Note: the PDK is modified. The flow below ran on ASAP7 with modified .lib files, in which the cells' delays, pin capacitances and power were randomly rescaled. The results are therefore not those of the original ASAP7. The other PDK files (.lef, .gds, wire RC) are unchanged.

**config.mk**
```make
export PLATFORM = asap7
export DESIGN_NAME = lane_tx_scheduler
export DESIGN_NICKNAME = d
export VERILOG_FILES = /design/src/rtl/lane_tx_scheduler.sv
export SDC_FILE = /design/constraint.sdc
export NUM_CORES = 1
export LEC_CHECK = 0
export BC_NLDM_LIB_FILES = /design/modified/asap7sc7p5t_AO_RVT_FF_nldm_211120.lib /design/modified/asap7sc7p5t_INVBUF_RVT_FF_nldm_220122.lib /design/modified/asap7sc7p5t_OA_RVT_FF_nldm_211120.lib /design/modified/asap7sc7p5t_SIMPLE_RVT_FF_nldm_211120.lib /design/modified/asap7sc7p5t_SEQ_RVT_FF_nldm_220123.lib
export BUFFER_PORTS_ARGS = -buffer_cell BUFx2_ASAP7_75t_R
export CELL_PAD_IN_SITES_DETAIL_PLACEMENT = 2
export CELL_PAD_IN_SITES_GLOBAL_PLACEMENT = 2
export CORE_UTILIZATION = 32
export CORNER = BC
export DETAILED_ROUTE_END_ITERATION = 16
export GPL_ROUTABILITY_DRIVEN = 0
export HOLD_SLACK_MARGIN = 15.0
export PLACE_DENSITY = 0.88
export SETUP_SLACK_MARGIN = 50.0
export SYNTH_ARGS = -nofsm -noshare
export SYNTH_HDL_FRONTEND = slang
export SYNTH_SLANG_ARGS = --single-unit
```
**constraint.sdc**
```tcl
# times in ps, capacitances in fF
create_clock -name clk_4f -period 272 [get_ports clk_4f]
set_input_delay 27.2 -clock clk_4f [delete_from_list [all_inputs] [get_ports clk_4f]]
set_output_delay 27.2 -clock clk_4f [all_outputs]
set_load 10 [all_outputs]
```
**src/rtl/lane_tx_scheduler.sv**
```systemverilog
// Round-robin scheduler for the four PHY TX lanes. Each cycle grants at most
// one valid lane (combinational ready_N), registers the popped byte onto a
// single output stream tagged with its source lane, and bounds per-lane bursts
// so a busy lane cannot starve the others. Idle cycles carry IDLE_SYM.
module lane_tx_scheduler #(
    parameter int                 DATA_W    = 8,
    parameter int                 MAX_BURST = 4,
    parameter logic [DATA_W-1:0]  IDLE_SYM  = 8'hBC
) (
    input  logic              clk_4f,
    input  logic              reset,
    input  logic              enable,
    input  logic [DATA_W-1:0] data_0,
    input  logic [DATA_W-1:0] data_1,
    input  logic [DATA_W-1:0] data_2,
    input  logic [DATA_W-1:0] data_3,
    input  logic              valid_0,
    input  logic              valid_1,
    input  logic              valid_2,
    input  logic              valid_3,
    output logic              ready_0,
    output logic              ready_1,
    output logic              ready_2,
    output logic              ready_3,
    output logic [DATA_W-1:0] data_out,
    output logic              valid_out,
    output logic [1:0]        lane_sel
);

    typedef enum logic {
        IDLE = 1'b0,
        BUSY = 1'b1
    } state_t;

    // Burst counter is 4 bits wide, enough for MAX_BURST up to 15.
    localparam logic [3:0] MAX_CNT = 4'(MAX_BURST);

    state_t            state;
    state_t            state_next;
    logic [1:0]        owner;
    logic [3:0]        burst_cnt;
    logic [3:0]        burst_next;
    logic [3:0]        valid_vec;
    logic              others_valid;
    logic              grant_valid;
    logic [1:0]        grant_idx;
    logic [DATA_W-1:0] grant_data;

    assign valid_vec = {valid_3, valid_2, valid_1, valid_0};

    // Grant decision: keep the owner while its burst budget lasts (or nobody
    // else is waiting), otherwise search owner+1, owner+2, owner+3, owner.
    always_comb begin
        // NOTE: every variable driven here gets a default first, so no path
        // leaves it unassigned and no latch is inferred.
        grant_valid  = 1'b0;
        grant_idx    = owner;
        others_valid = 1'b0;
        for (int i = 1; i < 4; i++) begin
            others_valid = others_valid | valid_vec[owner + 2'(i)];
        end
        // Gated by reset so the handshake is dead the instant reset asserts.
        if (enable && !reset) begin
            if (valid_vec[owner] && ((burst_cnt < MAX_CNT) || !others_valid)) begin
                grant_valid = 1'b1;
                grant_idx   = owner;
            end else begin
                // Walk from lowest to highest priority; the last hit wins,
                // which leaves the nearest lane after the owner granted.
                for (int i = 4; i >= 1; i--) begin
                    if (valid_vec[owner + 2'(i)]) begin
                        grant_valid = 1'b1;
                        grant_idx   = owner + 2'(i);
                    end
                end
            end
        end
    end

    // One-hot ready outputs straight from the grant; never depend on any
    // downstream ready, so there is no combinational loop through this block.
    always_comb begin
        ready_0 = grant_valid && (grant_idx == 2'd0);
        ready_1 = grant_valid && (grant_idx == 2'd1);
        ready_2 = grant_valid && (grant_idx == 2'd2);
        ready_3 = grant_valid && (grant_idx == 2'd3);
    end

    // Select the granted lane's byte for registering.
    always_comb begin
        grant_data = data_0;
        case (grant_idx)
            2'd0:    grant_data = data_0;
            2'd1:    grant_data = data_1;
            2'd2:    grant_data = data_2;
            default: grant_data = data_3;
        endcase
    end

    // Next state and burst count: a burst continues only across back-to-back
    // grants to the same owner; the counter saturates instead of wrapping.
    always_comb begin
        state_next = grant_valid ? BUSY : IDLE;
        burst_next = 4'd0;
        if (grant_valid) begin
            if ((grant_idx == owner) && (state == BUSY)) begin
                burst_next = (burst_cnt < MAX_CNT) ? burst_cnt + 4'd1 : burst_cnt;
            end else begin
                burst_next = 4'd1;
            end
        end
    end

    // State register and registered output stream.
    always_ff @(posedge clk_4f or posedge reset) begin
        if (reset) begin
            // Owner starts at 3 so lane 0 is first in the search order.
            state     <= IDLE;
            owner     <= 2'd3;
            burst_cnt <= 4'd0;
            data_out  <= IDLE_SYM;
            valid_out <= 1'b0;
            lane_sel  <= 2'd0;
        end else begin
            // NOTE: non-blocking assignments so every register samples the
            // pre-edge values, independent of statement order.
            state     <= state_next;
            burst_cnt <= burst_next;
            if (grant_valid) begin
                owner     <= grant_idx;
                data_out  <= grant_data;
                valid_out <= 1'b1;
                lane_sel  <= grant_idx;
            end else begin
                // Owner and lane_sel hold so rotation resumes where it left off.
                data_out  <= IDLE_SYM;
                valid_out <= 1'b0;
            end
        end
    end

endmodule

```
**asap7_excerpts/config.mk**
```make
# Some lines of asap7/config.mk
# A value set with ?= is a default, which the design's own settings replace.
export DONT_USE_CELLS          = *x1p*_ASAP7* *xp*_ASAP7*
export DONT_USE_CELLS          += SDF* ICG*
export IO_PLACER_H             ?= M4
export IO_PLACER_V             ?= M5
export MIN_ROUTING_LAYER       ?= M2
export MIN_CLK_ROUTING_LAYER   ?= M4
export MAX_ROUTING_LAYER       ?= M7
```
**asap7_excerpts/tech.lef**
```lef
# Some lines of asap7/lef/asap7_tech_1x_201209.lef
LAYER M1
  TYPE ROUTING ;
  DIRECTION VERTICAL ;
  PITCH 0.036 ;
  WIDTH 0.018 ;
END M1
LAYER M2
  TYPE ROUTING ;
  DIRECTION HORIZONTAL ;
  WIDTH 0.018 ;
  PITCH 0.045 0.036 ;
END M2
LAYER M3
  TYPE ROUTING ;
  DIRECTION VERTICAL ;
  PITCH 0.036 ;
  WIDTH 0.018 ;
END M3
LAYER M4
  TYPE ROUTING ;
  DIRECTION HORIZONTAL ;
  PITCH 0.048 ;
  WIDTH 0.024 ;
END M4
LAYER M5
  TYPE ROUTING ;
  DIRECTION VERTICAL ;
  PITCH 0.048 ;
  WIDTH 0.024 ;
END M5
LAYER M6
  TYPE ROUTING ;
  DIRECTION HORIZONTAL ;
  PITCH 0.064 ;
  WIDTH 0.032 ;
END M6
LAYER M7
  TYPE ROUTING ;
  DIRECTION VERTICAL ;
  PITCH 0.064 ;
  WIDTH 0.032 ;
  TYPE ROUTING ;
  DIRECTION VERTICAL ;
END M7
# Some lines of asap7/lef/asap7sc7p5t_28_R_1x_220121a.lef
SITE asap7sc7p5t
  CLASS CORE ;
  SIZE 0.054 BY 0.270 ;
END asap7sc7p5t
```
**asap7_excerpts/setRC.tcl**
```tcl
# Some lines of asap7/setRC.tcl
# kohm/um and fF/um, for estimates until the routed wires are extracted.
set_layer_rc -layer M2 -resistance 4.62311E-02 -capacitance 1.84542E-01
set_layer_rc -layer M3 -resistance 3.63251E-02 -capacitance 1.53955E-01
set_layer_rc -layer M4 -resistance 2.03083E-02 -capacitance 1.89434E-01
set_layer_rc -layer M5 -resistance 1.93005E-02 -capacitance 1.71593E-01
set_layer_rc -layer M6 -resistance 1.18619E-02 -capacitance 1.76146E-01
set_layer_rc -layer M7 -resistance 1.25311E-02 -capacitance 1.47030E-01
set_wire_rc -signal -resistance 3.23151E-02 -capacitance 1.73323E-01
set_wire_rc -clock -resistance 5.13971E-02 -capacitance 1.44549E-01
```
**asap7_excerpts/modified/cells.lib**
```liberty
/* Modified .lib (not the original ASAP7 values) */
/* An excerpt, not the whole library; the values are the modified ones that the flow read. It holds,
   for a selection of cell families, the type with the most total area after synthesis of run 1. It
   also covers part of the worst setup path after synthesis of run 1. Delay tables are given for
   some arcs of that path, cut to the rows and columns near its slews and loads. Where several
   tables fit an arc's edges, the slowest sets its delay; tables that set no delay on this path are
   left out. Further tables are examples, with their first few index points only. All files have the
   units and conditions of the first. Everything else is left out. */
/* /design/modified/asap7sc7p5t_AO_RVT_FF_nldm_211120.lib (modified) */
library (asap7sc7p5t_AO_RVT_FF_nldm_211120) {
  delay_model : table_lookup;
  capacitive_load_unit (1,ff);
  leakage_power_unit : "1pW";
  time_unit : "1ps";
  voltage_unit : "1V";
  input_threshold_pct_fall : 50;
  input_threshold_pct_rise : 50;
  nom_voltage : 0.77;
  output_threshold_pct_fall : 50;
  output_threshold_pct_rise : 50;
  slew_lower_threshold_pct_fall : 10;
  slew_lower_threshold_pct_rise : 10;
  slew_upper_threshold_pct_fall : 90;
  slew_upper_threshold_pct_rise : 90;
  lu_table_template (delay_template_7x7_x1) {
    variable_1 : input_net_transition;
    variable_2 : total_output_net_capacitance;
  }
  power_lut_template (power_template_7x7_x1) {
    variable_1 : input_transition_time;
    variable_2 : total_output_net_capacitance;
  }
  cell (AO21x1_ASAP7_75t_R) {
    area : 0.08748;
    leakage_power () {
      value : 122.202;
    }
    pin (Y) {
      direction : output;
      function : "(A1 * A2) + (B)";
      timing () {
        related_pin : "B";
        timing_sense : positive_unate;
        timing_type : combinational;
        when : "(!A1 * A2)";
        cell_fall (delay_template_7x7_x1) {
          index_1 ("5, 10");
          index_2 ("1.44, 2.88");
          values ( \
            "18.199, 22.219", \
            "19.3825, 23.3906" \
          );
        }
      }
      internal_power () {
        related_pin : "B";
        when : "(!A1 * !A2)";
        rise_power (power_template_7x7_x1) {
          index_1 ("5, 10, 20");
          index_2 ("0.72, 1.44");
          values ( \
            "0.0809659, 0.084775", \
            "0.0770783, 0.0802126", \
            "0.074802, 0.0776432" \
          );
        }
      }
    }
    pin (A1) {
      direction : input;
      capacitance : 0.77501;
      rise_capacitance : 0.77501;
      fall_capacitance : 0.764496;
    }
    pin (A2) {
      direction : input;
      capacitance : 0.792716;
      rise_capacitance : 0.792716;
      fall_capacitance : 0.792501;
    }
    pin (B) {
      direction : input;
      capacitance : 0.793079;
      rise_capacitance : 0.783523;
      fall_capacitance : 0.793079;
    }
  }
}
/* /design/modified/asap7sc7p5t_INVBUF_RVT_FF_nldm_220122.lib (modified) */
library (asap7sc7p5t_INVBUF_RVT_FF_nldm_211120) {
  lu_table_template (delay_template_7x7_x1) {
    variable_1 : input_net_transition;
    variable_2 : total_output_net_capacitance;
  }
  cell (BUFx4f_ASAP7_75t_R) {
    area : 0.11664;
    pin (Y) {
      direction : output;
      function : "A";
      timing () {
        related_pin : "A";
        timing_sense : positive_unate;
        timing_type : combinational;
        cell_fall (delay_template_7x7_x1) {
          index_1 ("10, 20, 40");
          index_2 ("2.88, 5.76");
          values ( \
            "13.0548, 15.028", \
            "15.8092, 17.743", \
            "19.9095, 21.982" \
          );
        }
      }
    }
    pin (A) {
      direction : input;
      capacitance : 1.16625;
      rise_capacitance : 1.16625;
      fall_capacitance : 1.16565;
    }
  }
  cell (BUFx6f_ASAP7_75t_R) {
    area : 0.1458;
    leakage_power () {
      value : 647.106;
    }
    pin (Y) {
      direction : output;
      function : "A";
      timing () {
        related_pin : "A";
        timing_sense : positive_unate;
        timing_type : combinational;
        cell_rise (delay_template_7x7_x1) {
          index_1 ("10, 20");
          index_2 ("2.88, 5.76, 11.52");
          values ( \
            "11.4797, 13.0008, 15.6216", \
            "13.7614, 15.3001, 17.9322" \
          );
        }
      }
    }
    pin (A) {
      direction : input;
      capacitance : 1.42648;
      rise_capacitance : 1.42648;
      fall_capacitance : 1.42269;
    }
  }
  cell (INVx1_ASAP7_75t_R) {
    area : 0.04374;
    leakage_power () {
      value : 51.2074;
    }
    pin (Y) {
      direction : output;
      function : "!A";
    }
    pin (A) {
      direction : input;
      capacitance : 0.622182;
      rise_capacitance : 0.622147;
      fall_capacitance : 0.622182;
    }
  }
  cell (INVx2_ASAP7_75t_R) {
    area : 0.05832;
    pin (Y) {
      direction : output;
      function : "!A";
      timing () {
        related_pin : "A";
        timing_sense : negative_unate;
        timing_type : combinational;
        cell_rise (delay_template_7x7_x1) {
          index_1 ("5, 10, 20, 40");
          index_2 ("2.88, 5.76");
          values ( \
            "7.86039, 12.3091", \
            "9.80866, 14.18", \
            "12.9523, 18.2147", \
            "17.1938, 24.3341" \
          );
        }
      }
    }
    pin (A) {
      direction : input;
      capacitance : 1.20161;
      rise_capacitance : 1.20074;
      fall_capacitance : 1.20161;
    }
  }
}
/* /design/modified/asap7sc7p5t_OA_RVT_FF_nldm_211120.lib (modified) */
library (asap7sc7p5t_OA_RVT_FF_nldm_211120) {
  lu_table_template (delay_template_7x7_x1) {
    variable_1 : input_net_transition;
    variable_2 : total_output_net_capacitance;
  }
  cell (OA21x2_ASAP7_75t_R) {
    area : 0.10206;
    leakage_power () {
      value : 166.934;
    }
    pin (Y) {
      direction : output;
      function : "(A1 * B) + (A2 * B)";
      timing () {
        related_pin : "A1";
        timing_sense : positive_unate;
        timing_type : combinational;
        cell_fall (delay_template_7x7_x1) {
          index_1 ("5, 10");
          index_2 ("1.44, 2.88");
          values ( \
            "17.8382, 20.4481", \
            "18.9584, 21.5629" \
          );
        }
      }
    }
    pin (A1) {
      direction : input;
      capacitance : 0.661642;
      rise_capacitance : 0.652828;
      fall_capacitance : 0.661642;
    }
    pin (A2) {
      direction : input;
      capacitance : 0.693884;
      rise_capacitance : 0.693884;
      fall_capacitance : 0.69381;
    }
    pin (B) {
      direction : input;
      capacitance : 0.680863;
      rise_capacitance : 0.680863;
      fall_capacitance : 0.6733;
    }
  }
}
/* /design/modified/asap7sc7p5t_SIMPLE_RVT_FF_nldm_211120.lib (modified) */
library (asap7sc7p5t_SIMPLE_RVT_FF_nldm_250407) {
  lu_table_template (delay_template_7x7) {
    variable_1 : input_net_transition;
    variable_2 : total_output_net_capacitance;
  }
  power_lut_template (power_template_7x7) {
    variable_1 : input_transition_time;
    variable_2 : total_output_net_capacitance;
  }
  cell (AND3x1_ASAP7_75t_R) {
    area : 0.08748;
    cell_leakage_power : 85.1166;
    leakage_power () {
      value : 85.1166;
    }
    pin (Y) {
      direction : output;
      function : "(A * B * C)";
      timing () {
        related_pin : "B";
        timing_sense : positive_unate;
        timing_type : combinational;
        cell_rise (delay_template_7x7) {
          index_1 ("10, 20");
          index_2 ("2.88, 5.76, 11.52");
          values ( \
            "17.3382, 22.9397, 33.6164", \
            "18.6571, 24.2564, 34.9494" \
          );
        }
      }
      internal_power () {
        related_pin : "C";
        rise_power (power_template_7x7) {
          index_1 ("5, 10");
          index_2 ("0.72, 1.44");
          values ( \
            "0.336776, 0.345922", \
            "0.326846, 0.335893" \
          );
        }
      }
    }
    pin (A) {
      direction : input;
      capacitance : 0.738254;
      rise_capacitance : 0.737237;
      fall_capacitance : 0.738254;
    }
    pin (B) {
      direction : input;
      capacitance : 0.692065;
      rise_capacitance : 0.692065;
      fall_capacitance : 0.679442;
    }
    pin (C) {
      direction : input;
      capacitance : 0.729321;
      rise_capacitance : 0.729321;
      fall_capacitance : 0.71583;
    }
  }
  cell (NAND2x1_ASAP7_75t_R) {
    area : 0.08748;
    cell_leakage_power : 103.692;
    leakage_power () {
      value : 103.692;
    }
    pin (Y) {
      direction : output;
      function : "(!A) + (!B)";
      timing () {
        related_pin : "A";
        timing_sense : negative_unate;
        timing_type : combinational;
        cell_rise (delay_template_7x7) {
          index_1 ("5, 10");
          index_2 ("0.72, 1.44, 2.88");
          values ( \
            "8.06514, 10.1475, 14.1953", \
            "9.76974, 11.8645, 15.9399" \
          );
        }
      }
    }
    pin (A) {
      direction : input;
      capacitance : 1.39188;
      rise_capacitance : 1.39188;
      fall_capacitance : 1.34845;
    }
    pin (B) {
      direction : input;
      capacitance : 1.39391;
      rise_capacitance : 1.39183;
      fall_capacitance : 1.39391;
    }
  }
  cell (NOR2x1_ASAP7_75t_R) {
    area : 0.08748;
    cell_leakage_power : 88.076;
    leakage_power () {
      value : 88.076;
    }
    pin (Y) {
      direction : output;
      function : "(!A * !B)";
      timing () {
        related_pin : "A";
        timing_sense : negative_unate;
        timing_type : combinational;
        cell_rise (delay_template_7x7) {
          index_1 ("5, 10");
          index_2 ("0.72, 1.44, 2.88");
          values ( \
            "4.87375, 6.23068, 8.88466", \
            "5.74918, 7.14942, 9.81667" \
          );
        }
      }
    }
    pin (A) {
      direction : input;
      capacitance : 1.05676;
      rise_capacitance : 1.02117;
      fall_capacitance : 1.05676;
    }
    pin (B) {
      direction : input;
      capacitance : 1.07106;
      rise_capacitance : 1.07106;
      fall_capacitance : 1.06916;
    }
  }
  cell (OR4x1_ASAP7_75t_R) {
    area : 0.10206;
    cell_leakage_power : 125.654;
    leakage_power () {
      value : 125.654;
    }
    pin (Y) {
      direction : output;
      function : "(A) + (B) + (C) + (D)";
      timing () {
        related_pin : "A";
        timing_sense : positive_unate;
        timing_type : combinational;
        cell_rise (delay_template_7x7) {
          index_1 ("5, 10");
          index_2 ("0.72, 1.44");
          values ( \
            "6.64561, 8.01775", \
            "7.59515, 8.96894" \
          );
        }
      }
    }
    pin (A) {
      direction : input;
      capacitance : 0.643791;
      rise_capacitance : 0.643791;
      fall_capacitance : 0.642272;
    }
    pin (B) {
      direction : input;
      capacitance : 0.601372;
      rise_capacitance : 0.590101;
      fall_capacitance : 0.601372;
    }
    pin (C) {
      direction : input;
      capacitance : 0.600087;
      rise_capacitance : 0.587673;
      fall_capacitance : 0.600087;
    }
    pin (D) {
      direction : input;
      capacitance : 0.617834;
      rise_capacitance : 0.604337;
      fall_capacitance : 0.617834;
    }
  }
  cell (TIEHIx1_ASAP7_75t_R) {
    area : 0.04374;
    cell_leakage_power : 2.20536;
    leakage_power () {
      value : 2.20536;
    }
    pin (H) {
      direction : output;
      function : "1";
    }
  }
  cell (XNOR2x2_ASAP7_75t_R) {
    area : 0.16038;
    cell_leakage_power : 342.69;
    leakage_power () {
      value : 342.69;
    }
    pin (Y) {
      direction : output;
      function : "(A * B) + (!A * !B)";
      timing () {
        related_pin : "A";
        timing_sense : non_unate;
        timing_type : combinational;
        cell_rise (delay_template_7x7) {
          index_1 ("5, 10");
          index_2 ("1.44, 2.88");
          values ( \
            "14.5147, 16.1019", \
            "15.3235, 16.9144" \
          );
        }
      }
    }
    pin (A) {
      direction : input;
      capacitance : 1.158;
      rise_capacitance : 1.15114;
      fall_capacitance : 1.158;
    }
    pin (B) {
      direction : input;
      capacitance : 1.08534;
      rise_capacitance : 1.08534;
      fall_capacitance : 0.982492;
    }
  }
}
/* /design/modified/asap7sc7p5t_SEQ_RVT_FF_nldm_220123.lib (modified) */
library (asap7sc7p5t_SEQ_RVT_FF_nldm_220123) {
  lu_table_template (delay_template_7x7) {
    variable_1 : input_net_transition;
    variable_2 : total_output_net_capacitance;
  }
  power_lut_template (passive_power_template_7x1) {
    variable_1 : input_transition_time;
  }
  cell (DFFASRHQNx1_ASAP7_75t_R) {
    area : 0.37908;
    leakage_power () {
      value : 303.167;
    }
    pin (QN) {
      direction : output;
      function : "IQN";
      timing () {
        related_pin : "CLK";
        timing_sense : non_unate;
        timing_type : rising_edge;
        cell_rise (delay_template_7x7) {
          index_1 ("5, 10");
          index_2 ("0.72, 1.44, 2.88");
          values ( \
            "25.8607, 28.3331, 32.4138", \
            "26.9213, 29.4007, 33.4834" \
          );
        }
      }
    }
    pin (CLK) {
      direction : input;
      capacitance : 0.523278;
      rise_capacitance : 0.523278;
      fall_capacitance : 0.523076;
      internal_power () {
        when : "(!D * !RESETN * !SETN * !QN)";
        rise_power (passive_power_template_7x1) {
          index_1 ("5, 10, 20");
          values ( \
            "0.30774, 0.303287, 0.298974" \
          );
        }
      }
    }
    pin (D) {
      direction : input;
      capacitance : 0.648366;
      rise_capacitance : 0.648366;
      fall_capacitance : 0.645331;
    }
    pin (RESETN) {
      direction : input;
      capacitance : 0.835025;
      rise_capacitance : 0.835025;
      fall_capacitance : 0.832315;
    }
    pin (SETN) {
      direction : input;
      capacitance : 1.21104;
      rise_capacitance : 1.20859;
      fall_capacitance : 1.21104;
    }
    ff (IQN,IQNN) {
      clear : "!SETN";
      clocked_on : "CLK";
      next_state : "!D";
      preset : "!RESETN";
    }
  }
}
```
# results with the modified .lib
### Cells and area after synthesis of run 1, for the excerpt's cell types

Instances and area:

| library cell | number | area (um2) |
|---|---|---|
| DFFASRHQNx1 | 17 | 6.444 |
| AND3x1 | 33 | 2.887 |
| AO21x1 | 14 | 1.225 |
| NAND2x1 | 14 | 1.225 |
| OR4x1 | 12 | 1.225 |
| INVx1 | 21 | 0.919 |
| OA21x2 | 9 | 0.919 |
| NOR2x1 | 8 | 0.700 |
| BUFx6f | 4 | 0.583 |
| XNOR2x2 | 3 | 0.481 |
| BUFx4f | 4 | 0.467 |
| INVx2 | 3 | 0.175 |
| TIEHIx1 | 1 | 0.044 |
| other types (17) | 61 | 6.357 |
| all cells | 204 | 23.649 |

### Cell delays on the worst setup path before layout of run 1

No wires, ideal clock.

| launch | value |
|---|---|
| kind | input port to output port |
| arrival at the input port | 27.2 ps |

Arcs:

| library cell | arc | edges | input transition (ps) | fanout | load capacitance (fF) | cell delay (ps) |
|---|---|---|---|---|---|---|
| INVx1 | A -> Y | rise -> fall | 0.0 | 19 | 18.17 | 50.0 |
| AND4x1 | A -> Y | fall -> fall | 103.2 | 1 | 0.47 | 16.0 |
| OA211x2 | C -> Y | fall -> fall | 5.2 | 1 | 1.17 | 28.0 |
| BUFx4f | A -> Y | fall -> fall | 11.1 | 6 | 4.85 | 14.7 |
| OA21x2 | A1 -> Y | fall -> fall | 8.5 | 2 | 1.34 | 18.4 |
| AO21x1 | B -> Y | fall -> fall | 8.4 | 2 | 1.76 | 19.9 |
| INVx2 | A -> Y | fall -> rise | 12.8 | 4 | 3.93 | 12.4 |
| BUFx6f | A -> Y | rise -> rise | 16.6 | 10 | 10.06 | 16.5 |
| AND3x1 | B -> Y | rise -> rise | 12.3 | 1 | 10.00 | 31.1 |

| end of the path | value |
|---|---|
| data arrival time | 234.1 ps |
| data required time | 244.8 ps |
| path slack | 10.7 ps |

# results with the modified .lib
==> impl_metrics.toml, run 1 <==
[finish]
final_net_count = 336
num-fill-cells = 523
final_area_um2 = 33.52
areaGrowthSynthToFinish_pct = 41.74
layout-drive-gt1-share_pct = 44.93
final_util_pct = 46.94
n_antenna_cell = 0

[setup_path]
endpoint_kind = "output port"
cp.arrival_ps = 240
regToRegSetupSlack_ps = 30
crit_path_start_kind = "flip-flop"
path_class = "reg2out"
crit_fanout = 6
cp.required_ps = 245

[sta]
fmax_ghz = 3.748
fin_skew_ps = 3.482
setup_viol = 0
rsz0062_at_grt = "true"
relSlewSlack_pct = 79.98
layout_setup_ws_ps = 5.176
tightest_slew_ps = 64.07
finalCritPeriodShare_pct = 98.10
finalCriticalPeriod_ps = 266.8
final_hold_viol_count = 0
drv_slew = 0

[clock_tree]
cts-htree-levels = 1
cts_made_buffers = 3
cts.path.max_buffers = 2
cts_sinks = 17
clk_latency_ps = 31
tritoncts = "done"
cts-root-buf = "BUFx2"
path_clk_slew_ps = 22

[synth]
ys_warn_count = 1
seq_area_frac_synth_pct = 27.25
yosysUniqueCellTypes = 30
syn_inst = 204
avgSynthCellArea_um2 = 0.1159
synth_seq_cells = 17
syn_area_um2 = 23.65

[floorplan]
initial_utilization_pct = 33.12
die_h_um = 10.60
die_area_um2 = 112.3
io_pins = 54
row_count = 31
core_area_um2 = 71.41
die_x_um = 10.60

[global_route]
grt_pass1_wl_um = 1092
grt_max_degree = 27
grt_pass1_vias = 2228
grt-ovfl-total = 0
grt.total_usage_pct = 7.500

[routing]
drcViolationCount = 0
vias_per_cell = 6.229
wl_um = 711
first_pass_iters = 4
ant_nets = 0
wl_per_cell_um = 1.986
drt_iter0_drc = 62
via_count = 2230

[place]
hpwl_um = 512.5
pre_cts_slack_ps = 16.38
dpl_cell_area_um2 = 29.67
portBuffers = 53

[power_and_ir_drop]
leakagePower_nw = 39.72
p_per_area_nw_per_um2 = 23210
ir_drop_mv = 5.431

[flow_run]
cap_violations = 0

[run_status]
status = "complete, no violations"

[hold_path]
hp-class = "in2async"
[per-layer routing]
metal	vias to the layer above	part of all wire (%)	routed length [µm]	global-route usage [%]
M2	1222	39	278	17.33
M1	874	-	-	-
M4	30	6.6	47	1.197
M5	0	4.4	31	2.416
M6	0	0	0	0
M3	104	50	353	15.39
M7	-	0	0	0
[registers in the layout, summed over array words and instances, names as in the netlist]
| name | cells |
|---|---|
| burst_cnt | 4 |
| state | 1 |
| owner | 2 |
| data_out | 8 |
| lane_sel | 2 |
[cell usage in the layout (no fill, tap or decap), types with 7 or more instances in the layout]
| master | count |
|---|---|
| AO21x1 | 14 |
| DFFASRHQNx1 | 17 |
| NAND2x1 | 14 |
| BUFx2 | 55 |
| BUFx3 | 23 |
| AND2x2 | 9 |
| BUFx6f | 7 |
| AND3x1 | 32 |
| OA21x2 | 9 |
| OR4x1 | 12 |
| TIEHIx1 | 17 |
| INVx1 | 19 |
| AOI21x1 | 8 |
[path summary, 6_finish.rpt]
check,start,endpoint,cells past startpoint
min in group clk_4f,data_3[4],data_out[4]$_DFF_PP1_,3
hold reg to reg,burst_cnt[3]$_DFFE_PP0P_,burst_cnt[3]$_DFFE_PP0P_,1
max in group asynchronous,reset,owner[1]$_DFFE_PP1P_,3
setup reg to reg,owner[0]$_DFFE_PP1P_,data_out[5]$_DFF_PP1_,10
setup / recovery,owner[0]$_DFFE_PP1P_,ready_2,9
hold / removal,reset,burst_cnt[0]$_DFFE_PP0P_,3
[logic make-up (layout without fill, tap and decap cells)]
| family | Yosys count | in the layout | synth area share [%] |
|---|---|---|---|
| simple gates | 98 | 98 | 37.73 |
| buf+inv | 39 | 115 | 11.28 |
| compound gates | 45 | 45 | 20.84 |
| other cells | 1 | 17 | 0.1850 |
| xor+xnor | 4 | 4 | 2.713 |
| flops | 17 | 17 | 27.25 |
[Yosys cell counts]
library cell  number  area, µm²
DFFASRHQNx1       17      6.444
AOI21x1            8     0.9331
XNOR2x2            3     0.4811
XOR2x2             1     0.1604
OR3x1              6     0.5249
OA21x2             9     0.9185
NOR3x1             1     0.1604
AND4x1             3     0.3062
AND2x2            15      1.312
AO21x1            14      1.225
OAI21x1            2     0.2333
INVx4              1    0.08748
INVx2              3     0.1750
OA211x2            1     0.1166
OR2x2              4     0.3499
BUFx6f             4     0.5832
NOR2x1             8     0.6998
AND3x1            33      2.887
AOI211x1           2     0.3499
BUFx4f             4     0.4666
NAND2x1           14      1.225
AO21x2             1     0.1021
OR5x1              2     0.2333
TIEHIx1            1    0.04374
BUFx2              6     0.4374
AO32x1             2     0.2333
AO22x1             4     0.5249
INVx1             21     0.9185
OR4x1             12      1.225
AO221x1            2     0.2916
[critical path, cell delays in order (launching register included)]
cell and delay, ps:
DFFASRHQNx1 43, INVx4 12, OR4x1 19, OA211x2 35
OA21x2 23, AO21x1 21, INVx2 17, AND2x4 13
AND2x4 10, BUFx12f 12
[report_power, final]
group,internal [W],switching [W]
sequential,0.000104,0.0000185
combinational,0.000227,0.000384
clock,0.0000126,0.0000316
[cell type report]
cell class                 instances  area [µm²]  area share, %
clock buffer                       4      0.2916         0.8699
inverter                          25       1.239          3.697
multi-input combinational        147       15.08          44.98
sequential                        17       6.444          19.23
tap                               62       1.808          5.394
tie                               17      0.7436          2.218
timing repair buffer              86       7.917          23.62
[through the flow]
stage               total power [W]  setup TNS [ps]  cells  hold WS [ps]
floorplan                 0.0005785               0    220         28.68
global placement          0.0006300               0    330         30.13
detailed placement        0.0006362               0    330         29.96
CTS                       0.0007446               0    350         20.57
global route              0.0008070          -2.190    358         20.94
finish                    0.0007780               0    358         20.93
[timing repair]
| action | in CTS | in global routing |
|---|---|---|
| gates resized for setup | 29 | 5 |
| pin swaps | 13 | 9 |
| setup endpoints to repair | 13 | 15 |
| hold endpoints to repair | 1 | 0 |
| setup buffers | 14 | 8 |
| hold buffers | 2 | 0 |
Power figures use the tool's default switching activity.
==> inputs of run 2 (changes only) <==
Settings changed: PLACE_DENSITY 0.88 to unset, PLACE_DENSITY_LB_ADDON set to 0.08.
Clock period 272 ps to 293 ps, I/O delays scaled along.
# results with the modified .lib
==> run 2 against run 1 <==
Effect of this change: hold slack improved by 0.90 ps; combinational power down 17%; cell area down 5.5%; utilization shrank 2.6 points; clock skew is 0.40 ps higher.
==> impl_metrics.toml, run 2 (same netlist as run 1, synthesis figures left out) <==
[setup_path]
r2r_end = "data_out[2]$_DFF_PP1_"
crit_fanout = 6
rr_worst_depth = 10
cp.required_ps = 264
crit_path_start_kind = "flip-flop"
cp.arrival_ps = 234
path_class = "reg2out"
r2r_start = "owner[0]$_DFFE_PP1P_"
regToRegSetupSlack_ps = 60
endpoint_kind = "output port"

[global_route]
grt_pass1_vias = 2075
grt_max_degree = 27
grt.total_usage_pct = 6.851
grt-ovfl-total = 0
grt_pass1_wl_um = 996

[routing]
vias_per_cell = 5.902
wl_per_cell_um = 1.790
wl_um = 621
via_count = 2048
drt_iter0_drc = 82
first_pass_iters = 4
drcViolationCount = 0
ant_nets = 0

[sta]
setup_tns_ps = 0
final_hold_viol_count = 0
finalCritPeriodShare_pct = 89.93
layout_setup_ws_ps = 29.51
finalCriticalPeriod_ps = 263.5
relSlewSlack_pct = 81.32
rsz0062_at_grt = "true"
setup_viol = 0
fin_skew_ps = 3.885
drv_slew = 0
tightest_slew_ps = 59.78
fmax_ghz = 3.795

[clock_tree]
cts-htree-levels = 1
path_clk_slew_ps = 24
cts_made_buffers = 3
tritoncts = "done"
clk_latency_ps = 31
cts.path.max_buffers = 2
cts-root-buf = "BUFx2"
cts_sinks = 17

[floorplan]
row_count = 31
core_area_um2 = 71.41
die_h_um = 10.60
io_pins = 54
die_x_um = 10.60
initial_utilization_pct = 33.12
die_area_um2 = 112.3

[finish]
final_area_um2 = 31.68
largest_register_ffs = 8
final_net_count = 325
layout_commonest_cell = "BUFx2"
reg_top3 = "data_out x8, burst_cnt x4"
areaGrowthSynthToFinish_pct = 33.97
n_antenna_cell = 0
layout-drive-gt1-share_pct = 42.46
final_util_pct = 44.37
largest_register = "data_out"
final_cell_mix = "BUFx2, AND3x1, BUFx3, INVx1"

[power_and_ir_drop]
ir_drop_mv = 4.158
p_per_area_nw_per_um2 = 21370
leakagePower_nw = 35.11

[run_status]
status = "complete, no violations"

[hold_path]
min_from = "data_3[7]"
hold_depth = 3
hp-class = "in2reg"
hold_end = "data_out[7]$_DFF_PP1_"

[place]
pre_cts_slack_ps = 29.63
hpwl_um = 490.9
portBuffers = 53
dpl_cell_area_um2 = 29.16

[flow_run]
cap_violations = 0
## run 2: cell count changes in the layout (fill, tap and decap cells not counted), sizes merged
cell  delta
BUF     -11
## run 2: area by class of cell
class,instances,area [µm²]
fillers,523,39.73
inverters,25,1.239
clock buffers,4,0.4520
well taps,62,1.808
flip-flops and latches,17,6.444
multi-input cells,147,14.68
repair buffers,75,6.313
tie cells,17,0.7436
## run 2: through the flow
stage	cells	hold slack, ps	power [W]
2_1_floorplan	220	28.68	0.0005275
3_3_place_gp	328	30.33	0.0005747
3_5_place_dp	328	30.09	0.0005759
4_1_cts	343	21.08	0.0006691
5_1_grt	347	20.81	0.0007057
6_report	347	21.84	0.0006772
## run 2: power breakdown
group	switching (W)	total (W)	internal [W]
combinational	0.000334	0.000510	0.000176
sequential	0.0000157	0.000113	0.0000968
clock	0.0000310	0.0000546	0.0000236
total	0.000380	0.000677	0.000297
## run 2: worst max path at each step
stage	slack, ps	from	cells past startpoint	end
CTS	25	owner[0]$_DFFE_PP1P_	9	ready_1
global route	23	owner[0]$_DFFE_PP1P_	9	ready_0
finish	30	owner[0]$_DFFE_PP1P_	9	ready_0
global placement	32	owner[0]$_DFFE_PP1P_	9	ready_2
detailed placement	30	owner[0]$_DFFE_PP1P_	9	ready_2
floorplan	51	owner[0]$_DFFE_PP1P_	10	ready_3
## run 2: what timing repair did
item                       4_1_cts  5_1_grt
hold buffers                     0        0
setup buffers                   11        4
setup endpoints to repair        5       12
resized for setup               16        4
gates cloned                     0        0
pin swaps                        5        4
## run 2: critical path, stage by stage (launching register included)
cell         delay [ps]
DFFASRHQNx1          43
OR5x1                24
AND4x1                9
OA211x2              33
OA21x2               21
AO21x2               23
INVx4                12
NOR2x2                8
AND2x2               12
BUFx6f               13
## run 2: layer usage
| metal | up-vias | wire [µm] | GRT usage, % |
|---|---|---|---|
| M7 | - | 0 | 0 |
| M3 | 82 | 280 | 13.32 |
| M2 | 1081 | 273 | 16.21 |
| M5 | 0 | 30 | 2.190 |
| M6 | 0 | 0 | 0 |
| M1 | 852 | - | - |
| M4 | 33 | 37 | 1.633 |
